$ cat config.mk
export PLATFORM = asap7
export DESIGN_NAME = pipe_stage_reg
export DESIGN_NICKNAME = d
export VERILOG_FILES = /design/src/rtl/pipe_pkg.sv /design/src/rtl/pipe_skid_buf.sv /design/src/rtl/pipe_stage_reg.sv
export SDC_FILE = /design/constraint.sdc
export NUM_CORES = 1
export LEC_CHECK = 0
export ABC_AREA = 1
export BUFFER_PORTS_ARGS = -buffer_cell BUFx3_ASAP7_75t_R
export CAP_MARGIN = 10
export CORE_MARGIN = 1.2
export CORE_UTILIZATION = 47
export CORNER = TC
export CTS_CLUSTER_DIAMETER = 50
export CTS_CLUSTER_SIZE = 14
export DETAILED_ROUTE_END_ITERATION = 16
export MAX_ROUTING_LAYER = M5
export PLACE_DENSITY = 0.78
export SYNTH_ARGS = -nofsm -noshare
export SYNTH_HDL_FRONTEND = slang
export SYNTH_SLANG_ARGS = --single-unit
$ cat constraint.sdc
# times in ps, capacitances in fF
create_clock -name clk -period 270 [get_ports clk]
set_clock_uncertainty 20 [all_clocks]
set_input_delay 27 -clock clk [delete_from_list [all_inputs] [get_ports clk]]
set_output_delay 27 -clock clk [all_outputs]
set_load 1 [all_outputs]
$ cat src/rtl/pipe_pkg.sv
// Shared definitions for the pipeline stage register and its skid buffer.
// Holds the stage state encoding and the default datapath/control/counter widths.
// No logic; imported by every file of the stage.
package pipe_pkg;

    localparam int DATA_W_DEF = 32;
    localparam int CTRL_W_DEF = 16;
    localparam int CNT_W_DEF  = 16;

    // EMPTY: main register invalid; FULL: main valid, skid empty; SKID: both valid
    typedef enum logic [1:0] {
        ST_EMPTY = 2'd0,
        ST_FULL  = 2'd1,
        ST_SKID  = 2'd2
    } stage_state_e;

endpackage : pipe_pkg

$ cat src/rtl/pipe_skid_buf.sv
// Skid holding register: captures one beat the main register cannot take while stalled.
// Latency: loaded beat visible on o_* the cycle after i_load.
// Backpressure: none of its own; the owning stage decides when to load and clear it.
module pipe_skid_buf
    import pipe_pkg::*;
#(
    parameter int DATA_W = DATA_W_DEF,
    parameter int CTRL_W = CTRL_W_DEF
) (
    input  logic              clk,
    input  logic              rst_n,
    input  logic              i_load,
    input  logic              i_clear,
    input  logic [DATA_W-1:0] i_data,
    input  logic [CTRL_W-1:0] i_ctrl,
    output logic              o_valid,
    output logic [DATA_W-1:0] o_data,
    output logic [CTRL_W-1:0] o_ctrl
);

    logic              r_vld;
    logic [DATA_W-1:0] r_data;
    logic [CTRL_W-1:0] r_ctrl;

    // Hold one beat; clear wins so a flush never leaves a stale beat behind
    always_ff @(posedge clk or negedge rst_n) begin
        if (!rst_n) begin
            r_vld  <= 1'b0;
            r_data <= '0;
            r_ctrl <= '0;
        end else if (i_clear) begin
            r_vld  <= 1'b0;
        end else if (i_load) begin
            r_vld  <= 1'b1;
            r_data <= i_data;
            r_ctrl <= i_ctrl;
        end
    end

    assign o_valid = r_vld;
    assign o_data  = r_data;
    assign o_ctrl  = r_ctrl;

endmodule : pipe_skid_buf

$ cat src/rtl/pipe_stage_reg.sv
// Registered pipeline stage with flush, masked control clearing and a saturating stall counter.
// Latency: 1 cycle from accepted beat to out_valid; out_data/out_ctrl held while stalled.
// Backpressure: PIPE_STAGE_SKID_EN defined -> skid beat + registered in_ready; else in_ready = !out_valid || out_ready.
module pipe_stage_reg
    import pipe_pkg::*;
#(
    parameter int                DATA_W         = DATA_W_DEF,
    parameter int                CTRL_W         = CTRL_W_DEF,
    parameter logic [CTRL_W-1:0] CTRL_KEEP_MASK = '0,
    parameter int                CNT_W          = CNT_W_DEF
) (
    input  logic              clk,
    input  logic              rst_n,
    input  logic              flush,
    input  logic              in_valid,
    output logic              in_ready,
    input  logic [DATA_W-1:0] in_data,
    input  logic [CTRL_W-1:0] in_ctrl,
    output logic              out_valid,
    input  logic              out_ready,
    output logic [DATA_W-1:0] out_data,
    output logic [CTRL_W-1:0] out_ctrl,
    output logic [CNT_W-1:0]  stall_cnt
);

    stage_state_e      r_state;
    logic              r_main_vld;
    logic [DATA_W-1:0] r_main_data;
    logic [CTRL_W-1:0] r_main_ctrl;
    logic [CNT_W-1:0]  r_stall_cnt;
    logic              w_accept;

    assign w_accept = in_valid && in_ready;

`ifdef PIPE_STAGE_SKID_EN
    logic              r_in_rdy;
    logic              w_skid_load;
    logic              w_skid_clear;
    logic              w_skid_vld;
    logic [DATA_W-1:0] w_skid_data;
    logic [CTRL_W-1:0] w_skid_ctrl;

    // A beat arriving while the main register is stalled parks in the skid buffer
    assign w_skid_load  = (r_state == ST_FULL) && w_accept && !out_ready && !flush;
    assign w_skid_clear = flush || ((r_state == ST_SKID) && out_ready);
    assign in_ready     = r_in_rdy;

    pipe_skid_buf #(
        .DATA_W (DATA_W),
        .CTRL_W (CTRL_W)
    ) u_skid (
        .clk     (clk),
        .rst_n   (rst_n),
        .i_load  (w_skid_load),
        .i_clear (w_skid_clear),
        .i_data  (in_data),
        .i_ctrl  (in_ctrl),
        .o_valid (w_skid_vld),
        .o_data  (w_skid_data),
        .o_ctrl  (w_skid_ctrl)
    );
`else
    // Without a skid slot the stage can only accept when the main register frees up this cycle
    assign in_ready = !r_main_vld || out_ready;
`endif

    // Stage FSM and main output register; flush overrides every handshake
    always_ff @(posedge clk or negedge rst_n) begin
        if (!rst_n) begin
            r_state     <= ST_EMPTY;
            r_main_vld  <= 1'b0;
            r_main_data <= '0;
            r_main_ctrl <= '0;
`ifdef PIPE_STAGE_SKID_EN
            r_in_rdy    <= 1'b1;
`endif
        end else if (flush) begin
            // Held beat may still be consumed downstream this cycle; nothing survives the edge
            r_state     <= ST_EMPTY;
            r_main_vld  <= 1'b0;
            r_main_ctrl <= r_main_ctrl & CTRL_KEEP_MASK;
`ifdef PIPE_STAGE_SKID_EN
            r_in_rdy    <= 1'b1;
`endif
        end else begin
            case (r_state)
                ST_EMPTY: begin
                    if (w_accept) begin
                        r_state     <= ST_FULL;
                        r_main_vld  <= 1'b1;
                        r_main_data <= in_data;
                        r_main_ctrl <= in_ctrl;
                    end
                end
                ST_FULL: begin
                    if (out_ready && w_accept) begin
                        r_main_data <= in_data;
                        r_main_ctrl <= in_ctrl;
                    end else if (out_ready) begin
                        // Drained with nothing behind it: unmasked control must read zero
                        r_state     <= ST_EMPTY;
                        r_main_vld  <= 1'b0;
                        r_main_ctrl <= r_main_ctrl & CTRL_KEEP_MASK;
                    end
`ifdef PIPE_STAGE_SKID_EN
                    else if (w_accept) begin
                        r_state  <= ST_SKID;
                        r_in_rdy <= 1'b0;
                    end
`endif
                end
`ifdef PIPE_STAGE_SKID_EN
                ST_SKID: begin
                    // Older beat leaves, skid beat moves up on the same edge to keep order
                    if (out_ready) begin
                        r_state     <= ST_FULL;
                        r_main_data <= w_skid_data;
                        r_main_ctrl <= w_skid_ctrl;
                        r_in_rdy    <= 1'b1;
                    end
                end
`endif
                default: begin
                    r_state    <= ST_EMPTY;
                    r_main_vld <= 1'b0;
                end
            endcase
        end
    end

    // Count stalled cycles, sticking at all-ones; flush leaves the count alone
    always_ff @(posedge clk or negedge rst_n) begin
        if (!rst_n) begin
            r_stall_cnt <= '0;
        end else if (r_main_vld && !out_ready && (r_stall_cnt != {CNT_W{1'b1}})) begin
            r_stall_cnt <= r_stall_cnt + CNT_W'(1);
        end
    end

    assign out_valid = r_main_vld;
    assign out_data  = r_main_data;
    assign out_ctrl  = r_main_ctrl;
    assign stall_cnt = r_stall_cnt;

endmodule : pipe_stage_reg

==> results.py, run 1 <==
metrics = {
    "finish": {
        "post-route-util_pct": 77.1,
        "syn_to_final_growth_pct": 60.4,
        "layout_common_cells": "BUFx2 (147), BUFx3 (147), INVx1 (70)",
        "nets": 746,
        "diodes": 0,
        "drive_above_1_share_pct": 47.6,
    },
    "power_and_ir_drop": {
        "power_leakage_nw": 60.5,
        "ir_worst_vdd_mv": 4.31,
        "power_density_nw_per_um2": 10900,
        "p_total_mw": 0.848,
    },
    "floorplanning": {
        "ios": 119,
        "die_h_um": 12.6,
        "core_um2": 101,
        "die_area_um2": 158,
        "fp.dieW_um": 12.6,
        "fp-row-count": 37,
        "start_util_pct": 48.1,
    },
    "setup_path": {
        "cp_max_fo": 9,
        "setup.worst_path.end": "out_ctrl[8]",
        "startpoint": "r_state[0]",
        "reg2reg_setup_slack_ps": 7,
        "end_kind": "flop",
        "crit_type": "reg2reg",
        "arrival_ps": 284,
        "cp-start-kind": "flop",
        "r2r-end": "out_ctrl[8]",
        "crit_required_ps": 291,
        "reg2reg_from": "r_state[0]",
        "ff2ff_path_depth": 6,
    },
    "place": {
        "place.port_buffers": 118,
        "dpl_worst_slack_ps": 0.0905,
        "gp_congestion": 0.583,
        "hpwlAfterDp_um": 835,
    },
    "sta": {
        "drv_slew": 0,
        "fin_crit_ps": 263,
        "fmax_mhz": 3800,
        "min_period_over_period_pct": 97.6,
        "hold_violations": 0,
        "setup_violations": 0,
        "grt_setup_unrepaired": "true",
        "slew_headroom_pct": 54.3,
        "worst_slack_ps": 6.55,
        "tightest_slew_ps": 146,
    },
    "worst_hold_path": {
        "hold_class": "in2reg",
    },
    "synthesis": {
        "syn_inst": 343,
        "synth.avg_cell_area_um2": 0.141,
        "synth_cell_types": 26,
        "ys.flop_type": "DFFASRHQNx1",
        "yosys.area.top_type": "DFFASRHQNx1",
        "ys_ff_latch": 65,
        "synth_area_leaders": "DFFASRHQNx1 (51%), NAND2x1 (7.2%), INVx1 (6.4%)",
        "ys_seq_area_share_pct": 50.8,
        "async_reset_ff_share_pct": 100,
        "yosys.area.top_type_share_pct": 50.8,
        "synth_warnings": 1,
        "netlist_area_um2": 48.5,
    },
    "detailed_routing": {
        "wl_per_cell_um": 1.71,
        "drt_pre_antenna_iters": 4,
        "num_vias": 4472,
        "drt-total-wl_um": 1320,
        "first_iter_violations": 100,
        "via_per_inst": 5.80,
        "drc": 0,
        "ant_nets": 0,
    },
    "clock_network": {
        "cts_tree": "built",
        "clk_path_buf_depth": 2,
        "clk_pin_slew_ps": 35,
        "cts_root_buffer": "BUFx2",
        "clkLatencyLatePin_ps": 62,
        "cts.sinks": 65,
        "htree_levels": 3,
        "numCtsBuffers": 9,
    },
    "global_route": {
        "overflow": 0,
        "grt.total_usage_pct": 12.6,
        "grt_pass1_wl_um": 2050,
        "grt_max_degree": 36,
        "grt_pass1_vias": 4445,
    },
    "flow_run": {
        "drv_cap": 0,
    },
    "outcome": {
        "status": "completed",
    },
}
[per-layer routing]
metal	up-vias	wire [µm]	track usage, %
M1	1704	-	-
M5	0	69	3.97
M6	0	0	-
M7	-	0	-
M4	75	113	2.06
M3	346	667	20.4
M2	2347	466	20.9
[critical path: stages, from the launching register on]
cell         delay [ps]
DFFASRHQNx1          75
BUFx3                30
NAND2x1              12
OA22x2               43
BUFx6f               32
NAND2x1              13
OAI22x1              14
[sequential cells by signal, indices dropped and copies added (netlist names)]
register   cells
out_data      32
r_state        1
out_ctrl      16
stall_cnt     16
[worst min path at each step]
stage / from / end / slack (ps) / depth (start not counted)
finish: in_data[8] / out_data[8] / 5 / 5
global route: in_data[5] / out_data[5] / -0.1 / 5
CTS: in_data[29] / out_data[29] / 2 / 5
detailed placement: rst_n / out_data[29] / 24 / 1
global placement: rst_n / out_data[30] / 24 / 1
floorplan: rst_n / out_ctrl[0] / -14 / 0
[power by group]
| part | internal, mW | total [mW] | leakage (nW) | switching [mW] |
|---|---|---|---|---|
| sequential | 0.281 | 0.309 | 10.9 | 0.0283 |
| clock | 0.0853 | 0.184 | 1.71 | 0.0984 |
| combinational | 0.187 | 0.355 | 48.0 | 0.168 |
| total | 0.553 | 0.848 | 60.5 | 0.295 |
[cell usage after synthesis, types with 5 or more instances]
| cell | number |
|---|---|
| BUFx2 | 10 |
| XOR2x2 | 7 |
| INVx1 | 71 |
| AOI21x1 | 5 |
| AND3x1 | 34 |
| NAND2x1 | 40 |
| AO21x1 | 34 |
| OAI21x1 | 6 |
| OAI22x1 | 16 |
| NOR2x1 | 23 |
| DFFASRHQNx1 | 65 |
[through the flow]
stage | hold slack (ps) | std cells | TNS, ps | cell area (µm²)
final | 4.90 | 771 | 0 | 77.8
after global routing | -0.150 | 771 | -14.3 | 77.8
after CTS | 1.61 | 754 | 0 | 76.2
after detailed placement | 24.2 | 612 | 0 | 65.3
after global placement | 23.5 | 612 | 0 | 65.3
after floorplan | -14.2 | 407 | 0 | 51.5
[final cells by class]
type	instances	area, µm²
Timing Repair Buffer	290	23.9
Fill cell	443	23.1
Inverter	74	3.34
Clock buffer	14	1.39
Sequential cell	65	24.6
Tie cell	65	2.84
Clock inverter	1	0.0875
Multi-Input combinational cell	188	19.5
Tap cell	74	2.16
[cell families (layout without fill, tap and decap cells)]
logic type	Yosys count	after routing	share of synthesized area [%]
xor+xnor	7	7	2.31
other cells	1	65	0.0902
compound gates	66	66	14.9
buf+inv	89	379	9.35
simple gates	115	115	22.5
flops	65	65	50.8
[repair_timing]
action	in CTS	in global routing
resized for setup	2	6
gates cloned	0	2
pin swaps	4	7
hold buffers	124	13
setup buffers	3	4
endpoints found under the hold margin	81	13
setup endpoints to repair	10	15
Power figures use the tool's default switching activity.
==> run 2, diff against run 1 <==
==> constraint.sdc (replaced) <==
# times in ps, capacitances in fF
create_clock -name clk -period 270 [get_ports clk]
set_clock_uncertainty 20 [all_clocks]
set_input_delay 0 -clock clk [delete_from_list [all_inputs] [get_ports clk]]
set_output_delay 0 -clock clk [all_outputs]
set_load 1 [all_outputs]
==> run 2 against run 1 <==
Against the previous run: non-clock buffer count increased by 86; utilization increased by 6.3 points; combinational power rose by 6.5%; first-iteration DRC count increased by 40%; cell count grew 11%; setup slack got worse by 3.5 ps; critical path type unchanged; critical endpoint is now out_data[0]; power grew 3.4%; wire length increased by 27%; register-to-register slack lost 3 ps.
==> results.py, run 2 (synthesis results as in run 1) <==
metrics = {
    "setup_path": {
        "cp-start-kind": "flop",
        "crit_type": "reg2reg",
        "max_stage_delay_ps": 76,
        "cp_max_fo": 35,
        "arrival_ps": 295,
        "ff2ff_path_depth": 6,
        "cp_num_cells": 6,
        "crit_required_ps": 298,
        "cp_top_family": "buffers and inverters",
        "crit_chain": "NOR2x2 > INVx3 > BUFx10 > NAND2x1 > BUFx6f > AO21x1",
        "path_buf_inv": 3,
        "worst_path_max_delay_cell": "DFFASRHQNx1",
        "end_kind": "flop",
    },
    "finish": {
        "nets": 832,
        "post-route-util_pct": 83.4,
        "final.fill_count": 379,
        "diodes": 0,
        "largest_reg_flops": 32,
        "syn_to_final_growth_pct": 73.4,
        "layout_commonest_cell": "BUFx2",
        "layout_common_cells": "BUFx2 (234), BUFx3 (145), INVx1 (71)",
        "drive_above_1_share_pct": 53.3,
        "final_area_um2": 84.1,
    },
    "sta": {
        "setup_violations": 0,
        "grt_setup_unrepaired": "false",
        "tightest_slew_ps": 100,
        "fin_crit_ps": 267,
        "fmax_mhz": 3750,
        "hold_violations": 0,
        "slew_headroom_pct": 68.7,
        "worst_hold_slack_ps": 7.21,
        "worst_slack_ps": 3.06,
        "drv_slew": 0,
        "min_period_over_period_pct": 98.9,
    },
    "place": {
        "gp_congestion": 0.602,
        "dpl_worst_slack_ps": -3.82,
        "hpwlAfterDp_um": 824,
        "place.port_buffers": 118,
        "place_area_um2": 65.0,
    },
    "clock_network": {
        "cts_tree": "built",
        "cts.sinks": 65,
        "clk_path_buf_depth": 2,
        "clkLatencyLatePin_ps": 65,
        "clk_pin_slew_ps": 39,
        "htree_levels": 3,
        "numCtsBuffers": 9,
        "cts_root_buffer": "BUFx2",
    },
    "detailed_routing": {
        "wl_per_cell_um": 1.95,
        "drc": 0,
        "via_per_inst": 6.01,
        "ant_nets": 0,
        "num_vias": 5153,
        "drt-total-wl_um": 1670,
        "first_iter_violations": 140,
        "drt_pre_antenna_iters": 4,
    },
    "power_and_ir_drop": {
        "power_density_nw_per_um2": 10400,
        "pwr-share-seq_pct": 35.5,
        "swShare_pct": 35.5,
        "power_leakage_nw": 67.6,
        "pwr-share-comb_pct": 43.1,
        "ir_worst_vdd_mv": 5.01,
        "p_int_mw": 0.566,
        "p_switching_mw": 0.311,
        "pwr-share-clk_pct": 21.4,
    },
    "global_route": {
        "grt.busiest_layer": "M2",
        "grt_pass1_wl_um": 2060,
        "grtUsagem4_pct": 2.97,
        "m3_usage_pct": 20.6,
        "use_m2_pct": 20.6,
        "grt_max_degree": 66,
        "grt.total_usage_pct": 13.0,
        "grt_pass1_vias": 4277,
        "overflow": 0,
    },
    "outcome": {
        "status": "completed",
    },
    "floorplanning": {
        "fp.dieW_um": 12.6,
        "die_h_um": 12.6,
        "ios": 119,
        "core_um2": 101,
        "start_util_pct": 48.1,
        "die_area_um2": 158,
        "fp-row-count": 37,
    },
    "flow_run": {
        "drv_cap": 0,
    },
    "worst_hold_path": {
        "hold_path_depth": 7,
        "hold_class": "in2reg",
    },
}
-- run 2: layer usage --
layer	part of all wire [%]	wire length [µm]	up-vias
M2	30	506	2684
M3	53	890	482
M7	0	0	-
M5	6.3	106	0
M4	10	168	110
M6	0	0	0
M1	-	-	1877
-- run 2: power by group through the flow --
stage | clock network [mW] | logic (mW) | registers [mW]
6_report | 0.188 | 0.378 | 0.311
4_1_cts | 0.184 | 0.339 | 0.308
3_3_place_gp | 0 | 0.305 | 0.315
3_5_place_dp | 0 | 0.306 | 0.316
2_1_floorplan | 0 | 0.172 | 0.319
5_1_grt | 0.195 | 0.394 | 0.313
-- run 2: repair_timing --
item	in CTS	in global routing
hold endpoints to repair	117	117
cloned	0	0
pin swaps	0	7
setup buffers	4	6
resized for setup	0	6
hold buffers	127	101
setup endpoints to repair	31	18
-- run 2: final cells by class --
| type | count | area (µm²) | area share (%) |
|---|---|---|---|
| Tap cell | 74 | 2.16 | 2.57 |
| Clock buffer | 14 | 1.39 | 1.65 |
| Clock inverter | 1 | 0.0875 | 0.104 |
| Timing Repair Buffer | 376 | 30.2 | 35.9 |
| Tie cell | 65 | 2.84 | 3.38 |
| Sequential cell | 65 | 24.6 | 29.3 |
| Inverter | 74 | 3.32 | 3.95 |
| Multi-Input combinational cell | 188 | 19.5 | 23.1 |
-- run 2: worst register-to-register path: stages (launching register included) --
cell         delay [ps]
DFFASRHQNx1          76
NOR2x2               20
INVx3                10
BUFx10               32
NAND2x1              21
BUFx6f               37
AO21x1               37
-- run 2: stage by stage --
step	setup TNS [ps]	power (mW)	std cells
after floorplan	0	0.492	407
after global placement	0	0.620	608
after detailed placement	-6.65	0.622	608
after CTS	0	0.832	754
after global routing	0	0.903	857
final	0	0.877	857
-- run 2: path summary, 6_finish.rpt --
kind	start	end	slack (ps)
max in group asynchronous	rst_n	out_ctrl[3]	134
min in group asynchronous	rst_n	out_data[1]	11
worst max-delay path	r_state[0]	out_data[0]	3
worst min register to register	out_ctrl[4]	out_ctrl[4]	37
worst min-delay path	in_data[15]	out_data[15]	7
worst max register to register	r_state[0]	out_data[0]	3
==> run 3, diff against run 2 <==
--- a/config.mk
+++ b/config.mk
@@ -9,6 +9,8 @@
 export BUFFER_PORTS_ARGS = -buffer_cell BUFx3_ASAP7_75t_R
 export CAP_MARGIN = 10
+export CELL_PAD_IN_SITES_DETAIL_PLACEMENT = 0
+export CELL_PAD_IN_SITES_GLOBAL_PLACEMENT = 1
 export CORE_MARGIN = 1.2
-export CORE_UTILIZATION = 47
+export CORE_UTILIZATION = 44
 export CORNER = TC
 export CTS_CLUSTER_DIAMETER = 50
@@ -16,5 +18,5 @@
 export DETAILED_ROUTE_END_ITERATION = 16
 export MAX_ROUTING_LAYER = M5
-export PLACE_DENSITY = 0.78
+export PLACE_DENSITY_LB_ADDON = 0.1
 export SYNTH_ARGS = -nofsm -noshare
 export SYNTH_HDL_FRONTEND = slang
==> constraint.sdc (replaced) <==
# times in ps, capacitances in fF
create_clock -name clk -period 310 [get_ports clk]
set_clock_uncertainty 20 [all_clocks]
set_input_delay 0 -clock clk [delete_from_list [all_inputs] [get_ports clk]]
set_output_delay 0 -clock clk [all_outputs]
set_load 2 [all_outputs]
==> run 3 against run 2 <==
Against the previous run: setup slack worse by 0.46 ps; utilization shrank 6.6 points; critical path depth is 2 higher; via count shrank 9.2%; power decreased by 13%; non-clock buffer count fell by 19; clock power is 10% lower; wire length down 20%.
==> results.py, run 3 (synthesis results as in run 1) <==
metrics = {
    "outcome": {
        "status": "completed",
    },
    "finish": {
        "final_area_um2": 82.0,
        "diodes": 0,
        "layout_common_cells": "BUFx2 (237), BUFx3 (128), INVx1 (71)",
        "layout_commonest_cell": "BUFx2",
        "regArea_um2": 24.6,
        "syn_to_final_growth_pct": 69.1,
        "post-route-util_pct": 76.7,
        "final.fill_count": 488,
        "largest_reg_flops": 32,
        "fin_cells": 841,
        "drive_above_1_share_pct": 51.8,
        "nets": 813,
        "multi_input_area_um2": 19.3,
    },
    "clock_network": {
        "clk_path_buf_depth": 2,
        "cts_resized": 0,
        "cts_tree": "built",
        "htree_levels": 3,
        "clkLatencyLatePin_ps": 63,
        "clk_pin_slew_ps": 30,
        "cts.sinks": 65,
        "numCtsBuffers": 9,
        "cts_root_buffer": "BUFx2",
    },
    "floorplanning": {
        "start_util_pct": 45.4,
        "core_um2": 107,
        "die_area_um2": 166,
        "fp-row-count": 38,
        "die_h_um": 12.9,
        "ios": 119,
        "fp.dieW_um": 12.9,
    },
    "place": {
        "hpwlAfterDp_um": 777,
        "dp.cells": 596,
        "place_area_um2": 63.6,
        "gp_congestion": 0.596,
        "dpl_worst_slack_ps": 12.3,
        "place.port_buffers": 118,
    },
    "global_route": {
        "grt_max_degree": 66,
        "overflow": 0,
        "grt_pass1_vias": 3984,
        "grt.total_usage_pct": 11.5,
        "grtUsagem4_pct": 3.52,
        "use_m2_pct": 20.6,
        "m3_usage_pct": 16.6,
        "grt.busiest_layer": "M2",
        "grt_pass1_wl_um": 1900,
    },
    "setup_path": {
        "cp-start-kind": "flop",
        "crit_required_ps": 336,
        "arrival_ps": 333,
        "cp_max_fo": 29,
        "crit_type": "reg2reg",
        "end_kind": "flop",
    },
    "worst_hold_path": {
        "hold_class": "in2async",
    },
    "detailed_routing": {
        "first_iter_violations": 51,
        "route.m4.wl_um": 143,
        "drt-m2-wl_um": 469,
        "drt_pre_antenna_iters": 3,
        "wl_m3_um": 665,
        "via_per_inst": 5.57,
        "drc": 0,
        "num_vias": 4681,
        "ant_nets": 0,
        "drt-total-wl_um": 1330,
        "wl_per_cell_um": 1.59,
    },
    "flow_run": {
        "drv_cap": 0,
    },
    "power_and_ir_drop": {
        "p_total_mw": 0.767,
        "power_leakage_nw": 63.4,
        "power_density_nw_per_um2": 9350,
        "ir_worst_vdd_mv": 4.70,
    },
    "sta": {
        "tightest_slew_ps": 212,
        "slew_headroom_pct": 33.6,
        "worst_hold_slack_ps": 9.18,
        "tns_ps": 0,
        "fin_crit_ps": 307,
        "min_period_over_period_pct": 99.2,
        "setup_violations": 0,
        "fmax_mhz": 3250,
        "drv_slew": 0,
        "hold_violations": 0,
        "worst_slack_ps": 2.59,
    },
}
-- run 3: cell types whose count changed in the layout (fill, tap and decap cells not counted), sizes merged --
cell,previous run,this run
BUF,390,372
-- run 3: per-layer routing --
metal	vias up	share of wire [%]
M7	-	0
M6	0	0
M5	0	4.2
M4	71	11
M3	328	50
M2	2443	35
M1	1839	-
-- run 3: where the power goes --
group	internal (mW)	leakage, nW	total, mW	switching, mW
clock network	0.0821	1.85	0.169	0.0866
registers	0.244	10.8	0.271	0.0270
logic	0.166	50.7	0.327	0.161
total	0.493	63.4	0.767	0.274
-- run 3: worst max-delay path, stage by stage, from the launching register on --
cell,delay [ps]
DFFASRHQNx1,79
NOR2x2,31
INVx2,15
OA22x2,28
BUFx6f,35
NAND2x1,16
BUFx2,23
OAI22x1,11
BUFx2,26
-- run 3: layout make-up --
type                            count  share of cell area, %
Tie cell                           65                   3.47
Clock inverter                      1                 0.0889
Inverter                           74                   4.03
Clock buffer                       15                   1.87
Tap cell                           76                   2.70
Timing Repair Buffer              357                   34.3
Multi-Input combinational cell    188                   23.5
Sequential cell                    65                   30.0
-- run 3: worst paths after layout --
kind / start / end / slack [ps] / cells after the start
min in group clk: in_data[2] / out_data[2] / 11 / 7
max in group asynchronous: rst_n / out_ctrl[8] / 182 / 8
worst min-delay path: rst_n / out_data[15] / 9 / 7
worst max register to register: r_state[0] / out_ctrl[15] / 3 / 8
worst max-delay path: r_state[0] / out_ctrl[15] / 3 / 8
worst min register to register: out_ctrl[3] / out_ctrl[3] / 36 / 1
-- run 3: repair_timing --
action                                  4_1_cts  5_1_grt
endpoints found under the hold margin       122      115
hold buffers                                124      103
endpoints found under the setup margin        0       10
setup buffers                                 0        2
